==> src/rtl/clock_step_ctrl_pkg.sv <==
// Shared definitions for the run-control sequencer: state encoding and divisor limits.
package clock_step_ctrl_pkg;

  typedef enum logic [1:0] {
    ST_HALT  = 2'd0,
    ST_RUN   = 2'd1,
    ST_STEP  = 2'd2,
    ST_BURST = 2'd3
  } state_e;

  localparam int unsigned DEFAULT_DIV = 5;
  localparam int unsigned MIN_DIV     = 2;

endpackage

==> src/rtl/clock_step_ctrl_period_counter.sv <==
// Programmable mod-div period counter; the divisor only changes when load is asserted,
// so the owner decides when a new divisor may take effect.
module period_counter #(
  parameter int unsigned CNT_W     = 16,
  parameter int unsigned RESET_DIV = 5
) (
  input  logic             clk,
  input  logic             reset,
  input  logic             en,
  input  logic [CNT_W-1:0] div_in,
  input  logic             load,
  output logic [CNT_W-1:0] cnt,
  output logic             last,
  output logic [CNT_W-1:0] div
);

  logic [CNT_W-1:0] cnt_q, cnt_d;
  logic [CNT_W-1:0] div_q;

  always_comb begin
    last  = en && (cnt_q == div_q - CNT_W'(1));
    cnt_d = (en && !last) ? cnt_q + CNT_W'(1) : '0;
  end

  always_ff @(posedge clk or posedge reset) begin
    if (reset) begin
      cnt_q <= '0;
      div_q <= CNT_W'(RESET_DIV);
    end else begin
      cnt_q <= cnt_d;
      if (load) div_q <= div_in;
    end
  end

  assign cnt = cnt_q;
  assign div = div_q;

endmodule

==> src/rtl/clock_step_ctrl.sv <==
// Run-control sequencer for the processor clock divider: gates the divided clock and tick
// by run/step/burst/halt requests and applies divisor changes only at period boundaries.
module clock_step_ctrl #(
  parameter int unsigned CNT_W       = 16,
  parameter int unsigned DEFAULT_DIV = clock_step_ctrl_pkg::DEFAULT_DIV,
  parameter int unsigned BURST_W     = 8
) (
  input  logic               clk,
  input  logic               reset,
  input  logic               run_req,
  input  logic               step_req,
  input  logic               burst_req,
  input  logic [BURST_W-1:0] burst_len,
  input  logic               cpu_halt,
  input  logic               div_load,
  input  logic [CNT_W-1:0]   div_value,
  output logic               clock,
  output logic               tick,
  output logic               div_ack,
  output logic               div_err,
  output logic [1:0]         state,
  output logic [BURST_W-1:0] ticks_left
);

  import clock_step_ctrl_pkg::*;

  state_e             state_q, state_d;
  logic [BURST_W-1:0] ticks_q, ticks_d;
  logic               halt_pend_q, halt_pend_d;
  logic               pend_v_q, pend_v_d;
  logic [CNT_W-1:0]   pend_val_q, pend_val_d;
  logic               clock_q, clock_d;
  logic               tick_q, tick_d;
  logic               ack_q, ack_d;
  logic               err_q, err_d;

  logic               active_c, last_c, load_c, div_ok_c, go_halt_c;
  logic [CNT_W-1:0]   cnt_c, div_c, div_in_c, cnt_nxt_c, div_nxt_c;

  period_counter #(
    .CNT_W     (CNT_W),
    .RESET_DIV (DEFAULT_DIV)
  ) u_period_counter (
    .clk    (clk),
    .reset  (reset),
    .en     (active_c),
    .div_in (div_in_c),
    .load   (load_c),
    .cnt    (cnt_c),
    .last   (last_c),
    .div    (div_c)
  );

  always_comb begin
    state_d     = state_q;
    ticks_d     = ticks_q;
    halt_pend_d = halt_pend_q;
    pend_v_d    = pend_v_q;
    pend_val_d  = pend_val_q;
    load_c      = 1'b0;
    div_in_c    = div_value;
    go_halt_c   = 1'b0;
    active_c    = (state_q != ST_HALT);
    div_ok_c    = (div_value >= CNT_W'(MIN_DIV));
    err_d       = div_load && !div_ok_c;

    // Divisor: immediate in HALT, otherwise held pending until the boundary.
    if (!active_c) begin
      load_c = div_load && div_ok_c;
    end else if (last_c) begin
      pend_v_d = 1'b0;
      if (div_load && div_ok_c) begin
        load_c = 1'b1;
      end else if (pend_v_q) begin
        load_c   = 1'b1;
        div_in_c = pend_val_q;
      end
    end else if (div_load && div_ok_c) begin
      pend_v_d   = 1'b1;
      pend_val_d = div_value;
    end
    ack_d = load_c;

    unique case (state_q)
      ST_HALT: begin
        halt_pend_d = 1'b0;
        if (!cpu_halt) begin
          if (run_req) begin
            state_d = ST_RUN;
          end else if (burst_req && (burst_len != '0)) begin
            state_d = ST_BURST;
            ticks_d = burst_len;
          end else if (step_req) begin
            state_d = ST_STEP;
          end
        end
      end
      ST_RUN:  go_halt_c = !run_req;
      ST_STEP: go_halt_c = 1'b1;
      ST_BURST: begin
        if (last_c) ticks_d = ticks_q - BURST_W'(1);
        go_halt_c = (ticks_q == BURST_W'(1));
      end
      default: state_d = ST_HALT;
    endcase

    // Active periods always run to their boundary; a halt request only lands there.
    if (active_c) begin
      if (last_c) begin
        halt_pend_d = 1'b0;
        if (go_halt_c || halt_pend_q || cpu_halt) begin
          state_d = ST_HALT;
          ticks_d = '0;
        end
      end else begin
        halt_pend_d = halt_pend_q | cpu_halt;
      end
    end

    cnt_nxt_c = (active_c && !last_c) ? cnt_c + CNT_W'(1) : '0;
    div_nxt_c = load_c ? div_in_c : div_c;
    clock_d   = (state_d != ST_HALT) && (cnt_nxt_c < (div_nxt_c >> 1));
    tick_d    = (state_d != ST_HALT) && (cnt_nxt_c == div_nxt_c - CNT_W'(1));
  end

  always_ff @(posedge clk or posedge reset) begin
    if (reset) begin
      state_q     <= ST_HALT;
      ticks_q     <= '0;
      halt_pend_q <= 1'b0;
      pend_v_q    <= 1'b0;
      pend_val_q  <= '0;
      clock_q     <= 1'b0;
      tick_q      <= 1'b0;
      ack_q       <= 1'b0;
      err_q       <= 1'b0;
    end else begin
      state_q     <= state_d;
      ticks_q     <= ticks_d;
      halt_pend_q <= halt_pend_d;
      pend_v_q    <= pend_v_d;
      pend_val_q  <= pend_val_d;
      clock_q     <= clock_d;
      tick_q      <= tick_d;
      ack_q       <= ack_d;
      err_q       <= err_d;
    end
  end

  assign clock      = clock_q;
  assign tick       = tick_q;
  assign div_ack    = ack_q;
  assign div_err    = err_q;
  assign state      = state_q;
  assign ticks_left = ticks_q;

endmodule

==> config.mk <==
export PLATFORM = ihp-sg13g2
export DESIGN_NAME = clock_step_ctrl
export DESIGN_NICKNAME = d
export VERILOG_FILES = /design/src/rtl/clock_step_ctrl_pkg.sv /design/src/rtl/clock_step_ctrl_period_counter.sv /design/src/rtl/clock_step_ctrl.sv
export SDC_FILE = /design/constraint.sdc
export NUM_CORES = 1
export LEC_CHECK = 0
export BUFFER_PORTS_ARGS = -buffer_cell sg13g2_buf_2
export CAP_MARGIN = 20
export CORE_MARGIN = 25
export CORE_UTILIZATION = 30
export DETAILED_ROUTE_END_ITERATION = 16
export HOLD_SLACK_MARGIN = 0.06
export PLACE_DENSITY = 0.51
export SLEW_MARGIN = 20
export SYNTH_ARGS = -nofsm -noshare
export SYNTH_HDL_FRONTEND = slang
export SYNTH_SLANG_ARGS = --single-unit
==> constraint.sdc <==
create_clock -name clk -period 3.2 [get_ports clk]
set_input_delay 0 -clock clk [delete_from_list [all_inputs] [get_ports clk]]
set_output_delay 0 -clock clk [all_outputs]
set_load 0.01 [all_outputs]
==> metrics.txt, run 1 <==
share of cells above drive strength 1=about an eighth; # placed instances=around 590; non-filler instance count after layout=around 650; CP Max Fanout=8; Initial Util=a little under a third; RSZ-0062 raised after global routing=no; NetSw=just over 900 uW; worst vdd ir=~4.0 mV; Hold Path Class=input port to flop; failing checks=max-fanout violations; critical path capture point=tick; Switching Fraction=27.2%; max-fanout violation count=1; wl on Metal2=8940 um; slowest stage delay, CP=260 ps; via count=about 4300; max cap viols=0; DRC violations left=0; status=finished, violations left; YS warnings=1; global route overflow=0; Metal3 WL=9140 um; CTS Buf Count=17; FF-to-FF End=tick; Syn Inst Count=559; CTS tree=built; final period utilization=between 90 and 100%; Pre-antenna DRT Iters=4; Routed Metal4 length=574 um; overall routing resource usage=~5.4%; H-tree levels=4; Synth cell types=37; cell count along the critical path=18; Setup Total Neg Slack=0 ps; worst relative slew slack=between 80% and 90%; sequential share of power=between 40% and 50%; Row Count=44; Syn Std Cell Area=8450 um^2; Skew-Pair Late Insertion Delay=roughly 300 ps; Reg-to-Reg Start=u_period_counter.div[1]; PwrDens=approximately 340 nW/um^2; RePlAce Congestion=0.542; reg2reg setup slack=260 ps; Seq/Total Area, Yosys=between 30% and 40%; WS Path Type=flop to flop; CP cell instances=nand3b_1, buf_4, buf_1, or4_1, mux2_1, and2_1, a21oi_1, and3_1, nor2_2, buf_8, inv_16, buf_2, mux2_2, xnor2_1, nand2b_1, mux2_1, a221oi_1, and4_1; register area=between 3000 and 4000 um^2; fill cell count=between 1500 and 2000; Die Ht=~220 um; internal power=2.43 mW; fmax=roughly 0.34 GHz; Req. time, crit path=3380 ps; Ports=45; CP most frequent cell=mux2_1; syn_nets=just under 600; IO buf count=44; final worst slack=between 200 and 300 ps; commonest non-fill, non-tap cell in the layout=dfrbpq_1; final-report setup violation count=0; pin count of the biggest net entering global routing=17; Worst-path clk slew=about 30 ps; Pleak=around 1200 nW; Syn Area/Cell=15.1 um^2; Bufs and invs on worst path=5; ys flop type=dfrbpq_1; Worst-Margin Slew=between 300 and 400 ps; uppermost layer routed=Metal4; Layout Skew=2.99 ps; Logic pwr share=26.6%; endpoint type of the worst setup path=flop; clock buffer depth=2; n_diodes=0; fin nets=between 600 and 700; Hold Vio Cnt, Final=0; Slew Limit Fails=0; r2r worst-path depth=18; Root Buffer=buf_8; pre-CTS setup slack=around 40 ps; Die X=around 220 um; final WL=between 15000 and 20000 um; die area=roughly 47000 um^2; power share of the clock group=a little under a third; global-route wire length before repair=roughly 29000 um; commonest cells after routing, fill and taps aside=64 x dfrbpq_1, 47 x buf_2, 43 x nor2_1; Clock Sinks=between 60 and 70; post-DP HPWL=~15000 um; #FFs+latches synth=between 60 and 70; CP startpoint kind=flop; Top Family by Delay on Critical Path=simple AND/OR/NAND/NOR gates; Layout area overhead=17.6%; area of the multi-input gates=around 4700 um^2; Worst path slowest cell=a221oi_1; tap cells=0; initial antenna violation count=0; Core Area=27800 um^2; Vias/cell=6.61; vias in the first global route=4389; per-cell routed wire length=around 29 um; Critical Path AT=~3100 ps; post-route ant nets=0; Initial DRC Count=169; crit path from=u_period_counter.div[1]; minimum clock period=between 2000 and 3000 ps
-- synth_stat cells (13+ instances only) --
master    count  area [um^2]
a21oi_1      32          290
a221oi_1     21          305
a22oi_1      14          152
and2_1       17          154
buf_1        20          145
dfrbpq_1     64         3140
inv_1        34          185
mux2_1       31          562
nand2_1      30          218
nand3_1      21          191
nor2_1       43          312
nor3_1       22          200
o21ai_1      33          299
or2_1        17          154
or3_1        13          165
xnor2_1      34          494
xor2_1       13          189
-- worst register-to-register path: cells and delay by family, from the launching register on --
family,cells,stage delay (ps)
flip-flops,1,240
AND/OR/NAND/NOR,7,1140
XOR/XNOR,1,130
multiplexers,3,510
buffers and inverters,5,450
AO/OA/AOI/OAI,2,370
-- per-layer routing --
metal | up-vias | track usage [%]
Metal1 | 2192 | -
Metal2 | 1982 | 12.2
Metal3 | 95 | 9.58
Metal4 | 0 | 0.0369
Metal5 | - | 0
-- repair_timing --
item	4_1_cts	5_1_grt
endpoints found under the setup margin	0	2
hold buffers	30	0
resized for setup	0	1
setup buffers	0	6
hold endpoints to repair	36	0
-- cells by family (layout without fill, tap and decap cells) --
family                 Yosys count  after routing  synth area share, %
flip-flops                      64             64                 37.1
AND/OR/NAND/NOR                226            226                 25.3
buffers and inverters           74            161                 7.75
AO/OA/AOI/OAI                  116            116                 14.9
XOR/XNOR                        47             47                 8.07
multiplexers                    32             32                 6.89
-- power groups by stage --
stage / Clock [mW] / Combinational (mW) / Sequential [mW]
detailed placement: 0 / 0.853 / 1.41
CTS: 1.06 / 0.881 / 1.41
global placement: 0 / 0.853 / 1.41
floorplan: 0 / 0.760 / 1.34
global route: 1.10 / 0.986 / 1.43
finish: 1.04 / 0.890 / 1.41
-- cell type report --
type                       instances  area share (%)
timing repair buffer             108            11.7
clock buffer                      17            7.54
multi-input combinational        421            46.9
inverter                          36            2.28
sequential                        64            31.6
-- through the flow --
stage | instance area [um^2] | util [%] | total power, mW | hold slack (ps)
detailed placement | 8630 | 31.0 | 2.27 | 197
global placement | 8630 | 31.0 | 2.26 | 199
global route | 9940 | 35.8 | 3.51 | 97.2
floorplan | 8450 | - | 2.10 | 117
CTS | 9860 | 35.5 | 3.35 | 63.4
finish | 9940 | 35.8 | 3.34 | 81.3
-- how the worst min path moves through the flow --
stage,cells after the start,slack [ps],startpoint,to
3_3_place_gp,3,200,burst_len[6],ticks_left[6]
6_report,5,80,burst_req,state[1]
2_1_floorplan,2,120,burst_len[6],ticks_left[6]
4_1_cts,5,60,burst_req,state[0]
3_5_place_dp,3,200,burst_len[6],ticks_left[6]
5_1_grt,5,100,burst_req,state[1]
-- flip-flops by register name (all words and copies together) (netlist names) --
signal / flops
clock: 1
div_ack: 1
div_err: 1
halt_pend_q: 1
pend_v_q: 1
pend_val_q: 16
state: 2
tick: 1
ticks_left: 8
u_period_counter.cnt: 16
u_period_counter.div: 16
Power figures use the tool's default switching activity.
==> run 2, diff against run 1 <==
- PLACE_DENSITY: 0.51 -> 0.5
- SYNTH_HIERARCHICAL: default -> 1
==> metrics.txt, run 2 <==
placed instance area=approximately 10000 um^2; syn_nets=between 700 and 800; Synth cell types=35; post-DP HPWL=just over 20000 um; most frequent cell after synthesis=dfrbpq_1; Skew-Pair Late Insertion Delay=between 300 and 400 ps; Synth area leader=dfrbpq_1; CP startpoint kind=flop; Root Buffer=buf_8; Layout area overhead=20.2%; Syn Inst Count=about 720; max cap viols=0; CP Max Fanout=8; commonest cells after routing, fill and taps aside=90 x buf_1, 64 x dfrbpq_1, 62 x nand2_1; XOR/XNOR Fraction of Synth Area=under 10%; Die Ht=approximately 230 um; YS warnings=4; minimum clock period=approximately 3000 ps; Ports=45; final WL=25500 um; Clock Sinks=64; #FFs+latches synth=64; Initial DRC Count=a little under 400; r2r worst-path depth=18; worst relative slew slack=a little under 80%; die area=53800 um^2; Worst Hold Depth=7; crit path from=u_period_counter/div[0]; status=finished, violations left; global route overflow=0; Top Family by Delay on Critical Path=simple AND/OR/NAND/NOR gates; final period utilization=93.3%; Initial Util=30.8%; top post-synthesis cells by area=dfrbpq_1 32%, mux2_1 7.5%, o21ai_1 5.2%; Simple-Gate Fraction of Synth Area=between 20% and 30%; post-synthesis compound-gate area fraction=about 16%; Bufs and invs on worst path=2; global-route wire length before repair=slightly below 40000 um; share of cells above drive strength 1=between 10 and 15%; slowest stage delay, CP=between 200 and 250 ps; overall routing resource usage=between 6 and 7%; Worst-path clk slew=30 ps; initial antenna violation count=0; main combinational cell family by area after synthesis=simple AND/OR/NAND/NOR gates; Slew Limit Fails=0; worst vdd ir=between 5 and 6 mV; post-route ant nets=0; commonest non-fill, non-tap cell in the layout=buf_1; fmax=between 0.3 and 0.4 GHz; failing checks=max-fanout violations; Pre-antenna DRT Iters=5; CTS tree=built; endpoint type of the worst setup path=flop; Layout Skew=about 12 ps; Syn Area/Cell=roughly 14 um^2; Critical Path AT=about 3200 ps; ys flop type=dfrbpq_1; final-report setup violation count=0; Req. time, crit path=roughly 3400 ps; vias in the first global route=5709; Row Count=47; fin nets=895; Worst path slowest cell=nand4_1; utilization after layout=37.0%; tap cells=0; max-fanout violation count=1; RePlAce Congestion=approximately 0.52; CTS Buf Count=17; Core Area=approximately 32000 um^2; most frequent cells after synthesis=64 x dfrbpq_1, 62 x nand2_1, 57 x o21ai_1, 48 x nor2_1, 45 x inv_1; DRC violations left=0; mux cell area share after synthesis=under 10%; per-cell routed wire length=29.6 um; Die X=around 230 um; WS Path Type=flop to flop; PwrDens=between 300 and 400 nW/um^2; Worst-Margin Slew=527 ps; H-tree levels=4; Hold Path Class=input port to flop; Hold Vio Cnt, Final=0; Final Cell Area=around 12000 um^2; Reg-to-Reg Start=u_period_counter/div[0]; clock buffer depth=2; Syn Std Cell Area=between 9000 and 10000 um^2; via count=5661; n_diodes=0; CP most frequent cell=o21ai_1; Vias/cell=approximately 6.6; HP Start=burst_req; cell count along the critical path=18; IO buf count=44; Pleak=between 1000 and 1500 nW; reg2reg setup slack=roughly 220 ps; pin count of the biggest net entering global routing=17; Seq/Total Area, Yosys=31.6%; top cell type's share of synthesized area=between 30% and 40%; Tot Pwr=roughly 4.5 mW; CP cell instances=nor2b_2, nand4_1, nor4_2, nand2b_1, a221oi_1, and2_2, and2_1, nand2_1, a21oi_2, buf_2, mux2_1, o21ai_1, buf_1, o21ai_1, a221oi_1, o21ai_1, nand3_1, a21oi_1
==> run 2: changes by cell type after synthesis, moves of 12 or more <==
cell / before / now
nor3_1: 22 / 34
or2_1: 17 / 5
nand2b_1: 12 / 30
o21ai_1: 33 / 57
nand4_1: 6 / 24
nand2_1: 30 / 62
==> run 2: final timing paths <==
kind,end
worst max-delay path,clock
max in group asynchronous,ticks_left[3]
worst max register to register,clock
min in group asynchronous,u_period_counter/div[13]
worst min register to register,pend_val_q[8]
worst min-delay path,ticks_left[0]
==> run 2: where the power goes <==
part	switching [mW]	internal [mW]	total, mW
registers	0.195	1.47	1.67
logic	1.02	0.750	1.77
clock network	0.317	0.748	1.07
total	1.53	2.97	4.50
==> run 2: routing by layer <==
metal | routed length [um] | GRT usage [%] | vias to the layer above | part of all wire, %
Metal1 | - | - | 2870 | -
Metal2 | 12600 | 14.9 | 2654 | 49
Metal3 | 12100 | 10.7 | 135 | 48
Metal4 | 760 | 0 | 2 | 3.0
Metal5 | 12 | 0 | - | 0.047
==> run 2: through the flow <==
stage	setup WS, ps	hold WS (ps)	std cells	setup TNS, ps
finish	216	237	862	0
global route	-26.9	245	862	-26.9
CTS	33.3	222	844	0
detailed placement	68.6	209	796	0
global placement	118	204	796	0
floorplan	331	123	719	0
==> run 2: what timing repair did <==
action | in CTS | in global routing
setup endpoints to repair | 0 | 7
hold buffers | 31 | 0
endpoints found under the hold margin | 45 | 0
setup buffers | 0 | 18
gates resized for setup | 0 | 10
==> run 2: kinds of logic (layout without fill, tap and decap cells) <==
family                    count (synthesis)  count (layout)
and+or+nand+nor                         310             310
AOI/OAI and AO/OA                       153             153
buffers and inverters                    96             239
DFF                                      64              64
xor gates and xnor gates                 54              54
muxes                                    42              42
==> run 2: area by class of cell <==
type / instances / area, um^2
multi-input combinational: 559 / 6130
inverter: 46 / 256
fill: 2078 / 20300
sequential: 64 / 3140
timing repair buffer: 176 / 1660
clock buffer: 17 / 749
==> run 2: worst reg2reg max path, delay by kind of cell (launching register included) <==
kind / cells / stage delay (ps)
mux: 1 / 220
simple gates: 8 / 1170
compound gates: 7 / 890
flops: 1 / 180
buf+inv: 2 / 370
==> run 3, diff against run 2 <==
- CTS_BUF_LIST: default -> sg13g2_buf_4 sg13g2_buf_8
==> metrics.txt, run 3 (synthesized netlist as in run 2, its figures left out) <==
CTS Buf Count=17; Row Count=47; worst vdd ir=about 4.5 mV; minimum clock period=about 3000 ps; overall routing resource usage=~6.3%; Pleak=approximately 1300 nW; failing checks=max-fanout violations; Pre-antenna DRT Iters=5; initial antenna violation count=0; Worst path slowest cell=nand4_1; DRC violations left=0; final worst slack=approximately 170 ps; Die Ht=approximately 230 um; Ports=45; WS Path Type=flop to flop; utilization after layout=roughly 36%; max-fanout violation count=1; IO buf count=between 40 and 50; Bufs and invs on worst path=2; Vias/cell=6.59; CP startpoint kind=flop; post-DP HPWL=20200 um; CP Max Fanout=8; global-route wire length before repair=38700 um; Setup Total Neg Slack=0 ps; via count=between 5000 and 6000; commonest cells after routing, fill and taps aside=87 x buf_1, 64 x dfrbpq_1, 62 x nand2_1; CP most frequent cell=nand4_1; Die X=~230 um; pin count of the biggest net entering global routing=17; fmax=0.330 GHz; worst relative slew slack=79.0%; Top Family by Delay on Critical Path=simple AND/OR/NAND/NOR gates; Hold Path Class=input port to asynchronous set/reset pin; slowest stage delay, CP=about 230 ps; Core Area=32200 um^2; clock buffer depth=2; vias in the first global route=~5700; Clock Sinks=64; Worst-path clk slew=about 30 ps; Layout Skew=4.66 ps; Layout area overhead=15.9%; Initial Util=a little under a third; PwrDens=~350 nW/um^2; Worst-Margin Slew=roughly 530 ps; endpoint type of the worst setup path=flop; die area=roughly 54000 um^2; Skew-Pair Late Insertion Delay=approximately 230 ps; Root Buffer=buf_8; Slew Limit Fails=0; status=finished, violations left; final-report setup violation count=0; CTS tree=built; RePlAce Congestion=~0.52; pre-CTS setup slack=68.6 ps; post-route ant nets=0; Critical Path AT=between 3000 and 4000 ps; final period utilization=94.6%; share of cells above drive strength 1=between 10% and 20%; n_diodes=0; global route overflow=0; Initial DRC Count=387; Hold Vio Cnt, Final=0; commonest non-fill, non-tap cell in the layout=buf_1; fin nets=889; max cap viols=0; per-cell routed wire length=between 20 and 30 um; Req. time, crit path=3300 ps; tap cells=0; CP cell instances=nor2b_2, nand4_1, nor4_2, nand2b_1, a221oi_1, and2_2, and2_1, buf_2, nand4_1, a21oi_1, or3_1, nand4_1, nor4_2, buf_2, xnor2_1, nor4_1, o21ai_1, a21oi_1; H-tree levels=4; final WL=~25000 um
[run 3: changes by cell type in the layout (fill, tap and decap cells not counted)]
cell           previous run  this run
buf_1                    90        87
mux2_1                   40        41
mux2_2                    2         1
buf_16                   16         0
nor4_2                    8         7
dlygate4sd3_1            31        29
nor4_1                   12        13
buf_8                     1        17
buf_2                    55        54
[run 3: what timing repair did]
item,4_1_cts,5_1_grt
setup endpoints to repair,0,7
resized for setup,0,8
endpoints found under the hold margin,29,0
setup buffers,0,14
hold buffers,29,0
[run 3: cell type report]
type                       instances  area, um^2
clock buffer                      17         401
fill                            2108       20700
inverter                          46         256
multi-input combinational        559        6120
sequential                        64        3140
timing repair buffer             170        1590
[run 3: report_power, final]
group | switching, mW | internal (mW)
clock network | 0.250 | 0.386
logic | 1.02 | 0.745
registers | 0.194 | 1.47
[run 3: per-layer routing]
layer | wire (um) | up-vias | global-route usage [%]
Metal1 | - | 2859 | -
Metal2 | 12500 | 2667 | 14.5
Metal3 | 12200 | 118 | 10.8
Metal4 | 787 | 0 | 0.105
Metal5 | 0 | - | 0
[run 3: worst paths after layout]
kind                                         startpoint                        to  slack [ps]  depth (start not counted)
worst max register to register  u_period_counter/div[0]                      tick         170                         18
max in group asynchronous                         reset             ticks_left[3]        2280                          5
worst max-delay path            u_period_counter/div[0]                      tick         170                         18
worst min register to register            pend_val_q[8]             pend_val_q[8]         300                          2
worst min-delay path                              reset  u_period_counter/div[13]         100                          2
min in group clk                               div_load                   div_err         100                          3
[run 3: per-stage QoR]
stage               hold slack [ps]  area [um^2]  cells  total power [mW]
CTS                            80.2        11400    842              4.05
detailed placement              209        10500    796              3.38
global placement                204        10500    796              3.39
finish                          103        11500    856              4.07
floorplan                       123         9930    719              2.84
global route                   98.7        11500    856              4.33
[run 3: worst register-to-register path: stages (launching register included)]
cell and delay, ps:
dfrbpq_1 180, nor2b_2 190, nand4_1 230, nor4_2 180, nand2b_1 100, a221oi_1 200, and2_2 220, and2_1 130
buf_2 120, nand4_1 180, a21oi_1 110, or3_1 120, nand4_1 200, nor4_2 200, buf_2 150, xnor2_1 70
nor4_1 160, o21ai_1 90, a21oi_1 80
